### config.mk
export PLATFORM = asap7
export DESIGN_NAME = hack_fetch
export DESIGN_NICKNAME = d
export VERILOG_FILES = /design/src/rtl/hack_pkg.sv /design/src/rtl/hack_halt_detect.sv /design/src/rtl/hack_fetch.sv
export SDC_FILE = /design/constraint.sdc
export NUM_CORES = 1
export LEC_CHECK = 0
export ABC_CLOCK_PERIOD_IN_PS = 980
export BUFFER_PORTS_ARGS = -buffer_cell BUFx4_ASAP7_75t_R
export CAP_MARGIN = 20
export CORE_UTILIZATION = 33
export CORNER = WC
export DETAILED_ROUTE_END_ITERATION = 16
export SLEW_MARGIN = 10
export SYNTH_ARGS = -nofsm -noshare
export SYNTH_HDL_FRONTEND = slang
export SYNTH_SLANG_ARGS = --single-unit
### constraint.sdc
# times in ps, capacitances in fF
create_clock -name clk -period 980 [get_ports clk]
set_clock_uncertainty 5 [all_clocks]
set_input_delay 49 -clock clk [delete_from_list [all_inputs] [get_ports clk]]
set_output_delay 49 -clock clk [all_outputs]
set_load 2 [all_outputs]
### src/rtl/hack_pkg.sv
// Shared definitions for the Hack fetch stage: word geometry and fetch FSM states.
package hack_pkg;

    localparam int WORD_W     = 16;
    localparam int AINSTR_BIT = 15;

    typedef enum logic [1:0] {
        WAIT_ROM,
        PRIME,
        RUN,
        HALT
    } fetch_state_t;

endpackage

### src/rtl/hack_halt_detect.sv
// Remembers the most recent retired A-instruction and flags the canonical
// end-of-program idiom: "@k" at address k followed by "0;JMP" at k+1.
module hack_halt_detect
    import hack_pkg::*;
(
    input  logic              clk,
    input  logic              resetn,
    input  logic              retire_i,
    input  logic [WORD_W-1:0] instr_i,
    input  logic [WORD_W-1:0] instr_pc_i,
    input  logic              jump_i,
    input  logic [WORD_W-1:0] jump_target_i,
    output logic              halt_hit_o
);

    logic [WORD_W-1:0] lastAValue_q;
    logic              lastAValid_q;
    logic [WORD_W-1:0] pcMinusOne;

    // Track whether the instruction just retired loaded A with a known constant.
    always_ff @(posedge clk or negedge resetn) begin
        if (!resetn) begin
            lastAValue_q <= '0;
            lastAValid_q <= 1'b0;
        end else if (retire_i) begin
            if (!instr_i[AINSTR_BIT]) begin
                lastAValue_q <= instr_i;
                lastAValid_q <= 1'b1;
            end else begin
                lastAValid_q <= 1'b0;
            end
        end
    end

    // A jump back to the A-instruction immediately before it is a self-loop.
    always_comb begin
        pcMinusOne = instr_pc_i - WORD_W'(1);
        halt_hit_o = jump_i & lastAValid_q
                   & (jump_target_i == lastAValue_q)
                   & (jump_target_i == pcMinusOne);
    end

endmodule

### src/rtl/hack_fetch.sv
// Fetch stage between the Hack core and the ROM. Waits for the ROM to finish
// loading, primes the one-cycle read pipeline, then feeds the core one
// instruction per retire with jumps and stalls applied without bubbles.
module hack_fetch
    import hack_pkg::*;
#(
    parameter logic [WORD_W-1:0] RESET_PC = 16'h0000,
    parameter int                CNT_W    = 32
) (
    input  logic              clk,
    input  logic              resetn,
    input  logic              clken,
    input  logic              rom_ready,
    output logic [WORD_W-1:0] rom_address,
    input  logic [WORD_W-1:0] rom_instruction,
    input  logic              stall,
    input  logic              jump,
    input  logic [WORD_W-1:0] jump_target,
    output logic [WORD_W-1:0] instr,
    output logic [WORD_W-1:0] instr_pc,
    output logic              instr_valid,
    output logic              halted,
    output logic [CNT_W-1:0]  retired
);

    fetch_state_t      state_q, state_d;
    logic [WORD_W-1:0] pc_q, pc_d;
    logic [CNT_W-1:0]  retired_q;
    logic [WORD_W-1:0] nextPc;
    logic              retire;
    logic              haltHit;

    hack_halt_detect u_halt_detect (
        .clk           (clk),
        .resetn        (resetn),
        .retire_i      (retire),
        .instr_i       (instr),
        .instr_pc_i    (pc_q),
        .jump_i        (jump),
        .jump_target_i (jump_target),
        .halt_hit_o    (haltHit)
    );

    // Next-state, next-PC and ROM address; the PC register always follows the
    // address sent to the ROM so returned data lines up with instr_pc.
    always_comb begin
        state_d     = state_q;
        pc_d        = pc_q;
        rom_address = pc_q;
        instr_valid = 1'b0;
        halted      = 1'b0;
        retire      = (state_q == RUN) & clken & ~stall;
        nextPc      = pc_q;
        if (retire) begin
            nextPc = jump ? jump_target : pc_q + WORD_W'(1);
        end
        case (state_q)
            WAIT_ROM: begin
                rom_address = RESET_PC;
                pc_d        = RESET_PC;
                if (rom_ready) begin
                    state_d = PRIME;
                end
            end
            PRIME: begin
                rom_address = RESET_PC;
                pc_d        = RESET_PC;
                state_d     = rom_ready ? RUN : WAIT_ROM;
            end
            RUN: begin
                instr_valid = 1'b1;
                rom_address = nextPc;
                pc_d        = nextPc;
                if (!rom_ready) begin
                    state_d = WAIT_ROM;
                    pc_d    = RESET_PC;
                end else if (haltHit && retire) begin
                    state_d = HALT;
                end
            end
            HALT: begin
                halted      = 1'b1;
                rom_address = pc_q;
            end
            default: begin
                state_d = WAIT_ROM;
            end
        endcase
    end

    // State, PC and retired-instruction counter registers.
    always_ff @(posedge clk or negedge resetn) begin
        if (!resetn) begin
            state_q   <= WAIT_ROM;
            pc_q      <= RESET_PC;
            retired_q <= '0;
        end else begin
            state_q <= state_d;
            pc_q    <= pc_d;
            if (retire) begin
                retired_q <= retired_q + {{(CNT_W-1){1'b0}}, 1'b1};
            end
        end
    end

    // ROM data passes straight through only while it is meaningful.
    always_comb begin
        instr    = instr_valid ? rom_instruction : '0;
        instr_pc = pc_q;
        retired  = retired_q;
    end

endmodule

Word level (Yosys, flattened, before mapping):

Cells that the tools add are included.

* bits in read-only memories: 0
* bits in latches: 0
* output and inout bits: 82
* bits of input ports: 38
* register bits: 66
* memory bits (writable): 0
* memories kept: 0
* logic and storage cells: 43

* reductions and logical operators: 7
* $mul: 0
* multiplexer cells: 14
* shifts and indexed selects: 0
* eq/ne operators: 7
* $lt $le $gt $ge: 0
* bitwise logic cells: 7
* div/mod/pow operators: 0
* add/subtract/negate cells: 3

Operators with widths (number)
* two-way mux 16 bit: 4
* case mux 16 bit (3 select lines): 1
* adder 32 x 1 -> 32 bit, second input constant: 1
* case mux 16 bit (2 select lines): 1
* adder 16 x 1 -> 16 bit, second input constant: 1
* == test 16 x 15 -> 1 bit: 1
* == test 16 bit: 1
* subtractor 16 x 1 -> 16 bit, second input constant: 1
* two-way mux 2 bit: 4
* case mux 2 bit (3 select lines): 1
* bitwise AND 1 bit: 5
* == test 2 bit, second input constant: 2
* two-way mux 1 bit: 3
* inequality test 3 x 2 -> 1 bit, second input constant: 1
* AND reduction 3 bit: 1
* nonzero test 3 bit: 1
* == test 2 x 1 -> 1 bit, second input constant: 1
* logical NOT 2 bit: 1
* inequality test 2 bit, second input constant: 1
* inverter 1 bit: 2
* AND reduction 2 bit: 1
* nonzero test 2 bit: 1
* OR reduction 2 bit: 1
* logical AND 1 bit: 1

Depth between registers and ports, before layout:

Gate-level depths: netlist of the first run.

* depth after elaboration: 7
* depth in mapped cells: 9
* gate-level depth less buffers: 7

Cells and area by module:

Synthesis of the first run repeated with hierarchy kept, for this count alone.

* cell total of the unflattened synthesis: 524
* area total of the unflattened synthesis: 71.296 sq um

Modules (own cells, without submodules)
* hack_fetch: sequential area each 18.954 sq um, times used 1, area an instance 51.234 sq um, cells each 382
* hack_halt_detect: sequential area each 6.065 sq um, times used 1, area an instance 20.062 sq um, cells each 142

Least setup slack after synthesis of the first run:

OpenSTA, ideal clock, no wires.

* kind: register to register
* from: reg state_q[0]
* to: reg retired_q[27], in the netlist retired[27]
* arrival: 537.4 ps
* setup time: 34.3 ps
* cell stages (with the launch flop): 8
* clock period less this slack: 576.7 ps
* required time: 940.7 ps
* buffers on the path: 1
* path slack: 403.3 ps
* path through: DFFASRHQNx1 > INVx1 > OR5x1 > OR5x1 > BUFx3 > OR5x1 > OR4x1 > XNOR2x2

* cells in the longest elaborated chain, start to end: 3

RTL lines
* from (decl): RTL line hack_fetch.sv:26 `fetch_state_t state_q, state_d;`
* from (signal assigned): RTL line hack_fetch.sv:98 `state_q <= state_d;`
* == test 2 bit: RTL line hack_fetch.sv:52 `retire = (state_q == RUN) & clken & ~stall;`
* bitwise AND 1 bit (2 in series): RTL line hack_fetch.sv:52
* to (signal assigned): RTL line hack_fetch.sv:101 `retired_q <= retired_q + {{(CNT_W-1){1'b0}}, 1'b1};`
* to (decl): RTL line hack_fetch.sv:28 `logic [CNT_W-1:0] retired_q;`

No other way between the ends.
A chain may end at the register's enable or synchronous reset.

Worst setup path after layout of the first run:

* from: reg state_q[0]
* to: out rom_address[15]

* cells in the longest elaborated chain, start to end: 5
* elaborated cells between the ends (all ways): 9
* classes of those cells: eq/ne (3); mux (2); bitwise (2); reduce/logical (2)

RTL lines
* == test 2 bit: RTL line hack_fetch.sv:52, hack_fetch.sv:57
* bitwise AND 1 bit (2 in series): RTL line hack_fetch.sv:52
* two-way mux 16 bit: RTL line hack_fetch.sv:54 `if (retire) begin`
* case mux 16 bit (3 select lines) *: RTL line hack_fetch.sv:57 `case (state_q)`
* to (decl): RTL line hack_fetch.sv:14 `output logic [WORD_W-1:0] rom_address,`

Mark *: on every way between the ends. The rest lies on a longest branch, timed or not.

==> results of run 1 <==
==> metrics by stage <==
step / total power, mW / cells / setup WS, ps / cell area, µm² / hold WS [ps]
2_1_floorplan: 0.155 / 571 / 403 / 71.4 / 15.8
3_3_place_gp: 0.182 / 759 / 270 / 83.8 / 76.2
3_5_place_dp: 0.183 / 759 / 252 / 83.8 / 77.2
4_1_cts: 0.233 / 792 / 191 / 87.0 / 2.49
5_1_grt: 0.240 / 792 / 157 / 87.0 / 0.763
6_report: 0.232 / 792 / 187 / 87.0 / 6.84
==> critical path, delay by kind of cell (launching register included) <==
kind                   cells  cell delay, ps
and+or+nand+nor            3             232
DFF                        1             183
buffers and inverters      2             140
AOI/OAI and AO/OA          1              89
==> flip-flops by register name, indices dropped and copies added, names as in the netlist <==
name,cells
u_halt_detect.lastAValue_q,15
u_halt_detect.lastAValid_q,1
retired,32
state_q,2
instr_pc,16
==> worst min path at each step <==
stage / start / endpoint / slack [ps] / cells after the start
2_1_floorplan: resetn / instr_pc[0]$_DFFE_PN0P_ / 16 / 0
4_1_cts: rom_instruction[15] / u_halt_detect.lastAValid_q$_DFFE_PN0P_ / 2 / 3
3_5_place_dp: resetn / instr_pc[7]$_DFFE_PN0P_ / 77 / 1
6_report: rom_instruction[15] / u_halt_detect.lastAValid_q$_DFFE_PN0P_ / 7 / 3
5_1_grt: rom_instruction[15] / u_halt_detect.lastAValid_q$_DFFE_PN0P_ / 0.8 / 3
3_3_place_gp: resetn / instr_pc[7]$_DFFE_PN0P_ / 76 / 1
==> area by class of cell <==
cell class,count,share of cell area
clock inverter,4,0.00436
clock buffer,12,0.0173
inverter,66,0.0332
tap,106,0.0355
timing repair buffer,139,0.156
multi-input combinational,333,0.432
sequential,66,0.288
tie,66,0.0332
==> kinds of logic after synthesis <==
group                    share of synthesized area
other                                     0.000638
buffers and inverters                       0.0855
AND/OR/NAND/NOR                              0.238
AO/OA/AOI/OAI                                0.156
XOR/XNOR                                     0.152
flip-flops                                   0.365
adder cells (fa/ha/maj)                    0.00191
==> repair_timing <==
action | in CTS | in global routing
resized for setup | 0 | 0
hold endpoints to repair | 46 | 0
hold buffers | 17 | 0
==> layer usage <==
| layer | vias up | global-route usage | share of wire |
|---|---|---|---|
| M1 | 2008 | - | - |
| M2 | 2990 | 0.179 | 0.38 |
| M3 | 332 | 0.155 | 0.48 |
| M4 | 84 | 0.0232 | 0.089 |
| M5 | 0 | 0.0262 | 0.044 |
| M6 | 0 | 0 | 0 |
| M7 | - | 0 | 0 |
==> where the power goes <==
part           switching (mW)  internal [mW]  leakage, nW
clock                  0.0250         0.0241         33.0
combinational          0.0438         0.0553          834
sequential             0.0153         0.0670          154
==> Yosys cell counts, types with 7 or more instances <==
cell | count | area share
OR2x2 | 8 | 0.010
AND3x1 | 29 | 0.037
OR3x1 | 20 | 0.026
XNOR2x2 | 45 | 0.11
OAI21x1 | 7 | 0.012
OA21x2 | 30 | 0.045
NOR2x1 | 10 | 0.013
AND2x2 | 17 | 0.022
NAND2x1 | 33 | 0.042
AND4x1 | 9 | 0.013
OAI22x1 | 8 | 0.017
OR4x1 | 13 | 0.019
OR5x1 | 14 | 0.024
AO21x1 | 26 | 0.033
BUFx2 | 38 | 0.040
AND5x1 | 12 | 0.020
XOR2x2 | 19 | 0.044
DFFASRHQNx1 | 66 | 0.37
INVx1 | 66 | 0.042
==> impl_metrics.env, run 1 <==
export IMPL_cp_cell_sequence="NAND2x1 -> INVx1 -> NAND2x1 -> OA222x2 -> NOR2x1 -> BUFx4"
export IMPL_r2r_cells=6
export IMPL_grt_pass1_vias=5110
export IMPL_route_m4_wl_um=152
export IMPL_finalCritPeriodShare=0.809
export IMPL_core_area_um2=206
export IMPL_layout_commonest_cell="BUFx4"
export IMPL_start_util=0.333
export IMPL_p_per_area_nw_per_um2=2660
export IMPL_ir_drop_mv=0.939
export IMPL_worst_r2r_setup_slack_ps=249
export IMPL_multi_input_area_um2=37.6
export IMPL_drt_iter0_markers=170
export IMPL_wl_m3_um=828
export IMPL_clkLatencyLatePin_ps=93
export IMPL_synthArstFlopShare=1.00
export IMPL_maxCapViolations=0
export IMPL_clockBufferDepth=2
export IMPL_cp_startpoint="state_q[0]$_DFFE_PN0P_"
export IMPL_die_h_um=16.4
export IMPL_die_area_um2=269
export IMPL_status="finished, final reports clean"
export IMPL_drive_above_1_share=0.408
export IMPL_avgRoutedWirePerCell_um=2.16
export IMPL_die_w_um=16.4
export IMPL_io_buffers=119
export IMPL_worstPathMaxFanout=22
export IMPL_worst_hold_path_type="in -> reg"
export IMPL_grt_max_degree=36
export IMPL_ant_nets=0
export IMPL_slew_viol_final=0
export IMPL_m2_length_um=653
export IMPL_grt_pass1_wl_um=2670
export IMPL_critPathCaptureType="output pin"
export IMPL_worstMarginPinSlew_ps=242
export IMPL_cpPeakStageDelay_ps=183
export IMPL_ys_seq_elements=66
export IMPL_setup_tns_ps=0
export IMPL_setup_worst_path_class="reg -> out"
export IMPL_required_ps=926
export IMPL_ys_warn_count=1
export IMPL_rows=53
export IMPL_fin_nets=719
export IMPL_wirelength_um=1710
export IMPL_rsz0062_at_grt="false"
export IMPL_cts_root_buf="BUFx4"
export IMPL_syn_area_um2=68.5
export IMPL_most_common_layout_cells="BUFx4, INVx1, DFFASRHQNx1, TIEHIx1, XNOR2x2"
export IMPL_synth_seq_area_share=0.365
export IMPL_path_common_cell="NAND2x1"
export IMPL_crit_arrival_ps=739
export IMPL_register_area_um2=25.0
export IMPL_setup_worst_path_start_class="flop"
export IMPL_ios=120
export IMPL_clk_pin_slew_worst_paths_ps=34
export IMPL_drt_pass1_iter_count=4
export IMPL_tritoncts="built"
export IMPL_vias=5414
export IMPL_finish_utilization=0.423
export IMPL_rr_endpoint="retired[30]$_DFFE_PN0P_"
export IMPL_fin_crit_ps=793
export IMPL_syn_inst=506
export IMPL_leakage_nw=1020
export IMPL_fillers=1082
export IMPL_drcViolationCount=0
export IMPL_syn_to_final_growth_pct=26.9
export IMPL_gr_usage_all_layers=0.0784
export IMPL_place_gp_congestion=0.573
export IMPL_grt_overflow_total=0
export IMPL_crit_end="rom_address[15]"
export IMPL_dp_hpwl_um=1290
export IMPL_yosys_cell_types_count=36
export IMPL_max_freq_ghz=1.26
export IMPL_slowest_stage="DFFASRHQNx1"
export IMPL_cts_buffers=9
export IMPL_clock_sink_count=66
export IMPL_diodes=0
export IMPL_via_per_inst=6.84
export IMPL_avgSynthCellArea_um2=0.135
export IMPL_cts_htree_levels=3
export IMPL_setup_violations_final=0
export IMPL_finalHoldViolations=0
export IMPL_regToRegStartpoint="state_q[0]$_DFFE_PN0P_"
export IMPL_ys_flop_type="DFFASRHQNx1"
export IMPL_slew_headroom=0.243
export IMPL_cts_setup_buffers=0
No activity file was read; power rests on OpenSTA's default activity.
==> run 2: changes to the inputs <==
- ABC_CLOCK_PERIOD_IN_PS: 980 -> 705
- clock period: 980 -> 705 ps (I/O delays scaled with it)
==> run 2 against run 1 <==
  * Sequential share of layout area fell by 0.42 points
  * Sequential power rose by 32%
  * Via count increased by 1.7%
  * Final cell count is 2.1% higher
  * Combinational power grew 48%
  * Count of clock-buffer cells in the layout unchanged
  * First-iteration DRC count up 15%
  * Utilization increased by 0.63 points
  * Clock power up 37%
  * Total power grew 40%
  * Worst hold slack got worse by 0.48 ps
  * Critical path type unchanged
  * Largest power group unchanged
  * Highest routed layer unchanged
==> impl_metrics.env, run 2 (same netlist as run 1, synthesis figures left out) <==
export IMPL_status="finished, final reports clean"
export IMPL_required_ps=665
export IMPL_place_gp_congestion=0.568
export IMPL_avgRoutedWirePerCell_um=2.16
export IMPL_layout_commonest_cell="BUFx4"
export IMPL_power_mw=0.323
export IMPL_dp_hpwl_um=1300
export IMPL_most_common_layout_cells="BUFx4, INVx1, DFFASRHQNx1, TIEHIx1, XNOR2x2"
export IMPL_fin_crit_ps=689
export IMPL_wl_m3_um=834
export IMPL_grt_pass1_vias=5059
export IMPL_via_per_inst=6.81
export IMPL_setup_tns_ps=0
export IMPL_finalCritPeriodShare=0.978
export IMPL_r2r_cells=6
export IMPL_rows=53
export IMPL_die_area_um2=269
export IMPL_finalHoldViolations=0
export IMPL_critPathCaptureType="output pin"
export IMPL_clockBufferDepth=2
export IMPL_p_sw_mw=0.118
export IMPL_ir_drop_mv=1.14
export IMPL_worstHoldStart="rom_instruction[5]"
export IMPL_grt_max_degree=40
export IMPL_die_w_um=16.4
export IMPL_whs_endpoint="u_halt_detect.lastAValue_q[5]$_DFFE_PN0P_"
export IMPL_drive_above_1_share=0.422
export IMPL_grt_pass1_wl_um=2670
export IMPL_setup_worst_path_start_class="flop"
export IMPL_swShare=0.364
export IMPL_clk_pin_slew_worst_paths_ps=37
export IMPL_worstPathMaxFanout=6
export IMPL_diodes=0
export IMPL_cp_startpoint="instr_pc[4]$_DFFE_PN0P_"
export IMPL_ios=120
export IMPL_die_h_um=16.4
export IMPL_start_util=0.333
export IMPL_grt_overflow_total=0
export IMPL_m2_length_um=666
export IMPL_core_area_um2=206
export IMPL_holdPathStages=3
export IMPL_worst_hold_path_type="in -> reg"
export IMPL_syn_to_final_growth_pct=28.8
export IMPL_worst_r2r_setup_slack_ps=110
export IMPL_drt_pass1_iter_count=4
export IMPL_setup_worst_path_class="reg -> out"
export IMPL_largest_reg_flops=32
export IMPL_rsz0062_at_grt="false"
export IMPL_p_comb_frac=0.456
export IMPL_route_m4_wl_um=170
export IMPL_internal_power_mw=0.205
export IMPL_maxCapViolations=0
export IMPL_slew_viol_final=0
export IMPL_rr_endpoint="retired[23]$_DFFE_PN0P_"
export IMPL_wirelength_um=1750
export IMPL_worstMarginPinSlew_ps=229
export IMPL_io_buffers=119
export IMPL_clkLatencyLatePin_ps=93
export IMPL_drt_iter0_markers=195
export IMPL_slew_headroom=0.286
export IMPL_regToRegStartpoint="retired[6]$_DFFE_PN0P_"
export IMPL_p_per_area_nw_per_um2=3660
export IMPL_fin_nets=736
export IMPL_crit_arrival_ps=649
export IMPL_leakage_nw=1040
export IMPL_cts_htree_levels=3
export IMPL_tritoncts="built"
export IMPL_cts_root_buf="BUFx4"
export IMPL_ant_nets=0
export IMPL_setup_violations_final=0
export IMPL_max_freq_ghz=1.45
export IMPL_clock_sink_count=66
export IMPL_gr_usage_all_layers=0.0791
export IMPL_power_frac_clock=0.208
export IMPL_vias=5508
export IMPL_seqPwrFrac=0.336
export IMPL_cts_buffers=9
export IMPL_drcViolationCount=0
## run 2: cell types whose count changed in the layout (fill, tap and decap cells not counted), sizes merged
cell	change
BUF	+17
## run 2: worst max-delay path by stage
stage,end,slack [ps],cells past startpoint
6_report,rom_address[15],16,7
5_1_grt,rom_address[15],0.4,7
4_1_cts,rom_address[15],7,7
3_5_place_dp,retired[23]$_DFFE_PN0P_,116,6
3_3_place_gp,rom_address[15],124,7
2_1_floorplan,retired[27]$_DFFE_PN0P_,128,7
## run 2: timing repair
action	4_1_cts	5_1_grt
setup endpoints to repair	0	1
hold endpoints to repair	55	5
hold buffers	19	5
setup buffers	0	4
## run 2: worst max-delay path, cell delays in order, from the launching register on
cell         delay [ps]
DFFASRHQNx1         117
OR5x1               105
OR5x1               105
OR3x1                69
OA22x2               46
OA222x2              55
NOR2x1               17
BUFx4                39
## run 2: per-stage QoR
| step | hold WS, ps | setup slack [ps] | cells | util | instance area (µm²) |
|---|---|---|---|---|---|
| after floorplan | 2.00 | 128 | 571 | - | 71.4 |
| after global placement | 70.4 | 124 | 765 | 0.410 | 84.3 |
| after detailed placement | 69.5 | 116 | 765 | 0.410 | 84.3 |
| after CTS | 1.66 | 6.95 | 800 | 0.426 | 87.6 |
| after global routing | 0.484 | 0.433 | 809 | 0.429 | 88.3 |
| final | 6.36 | 15.7 | 809 | 0.429 | 88.3 |
## run 2: layout make-up
class	count	area, µm²
Tie cell	66	2.89
Sequential cell	66	25.0
Tap cell	106	3.09
Inverter	66	2.89
Clock inverter	4	0.394
Clock buffer	12	1.47
Fill cell	1050	117
Timing Repair Buffer	156	14.9
Multi-Input combinational cell	333	37.6
## run 2: metal layers
metal  vias to the layer above  global-route usage  share of wire
M7                           -                   0              0
M6                           0                   0              0
M5                           0              0.0259          0.042
M4                          88              0.0245          0.097
M3                         371               0.156           0.48
M2                        3006               0.181           0.38
M1                        2043                   -              -
## run 2: power by group through the flow
stage | Combinational, mW | Clock, mW | Sequential [mW]
4_1_cts | 0.148 | 0.0684 | 0.109
3_3_place_gp | 0.145 | 0 | 0.111
5_1_grt | 0.155 | 0.0710 | 0.110
6_report | 0.148 | 0.0673 | 0.109
3_5_place_dp | 0.145 | 0 | 0.111
2_1_floorplan | 0.107 | 0 | 0.108
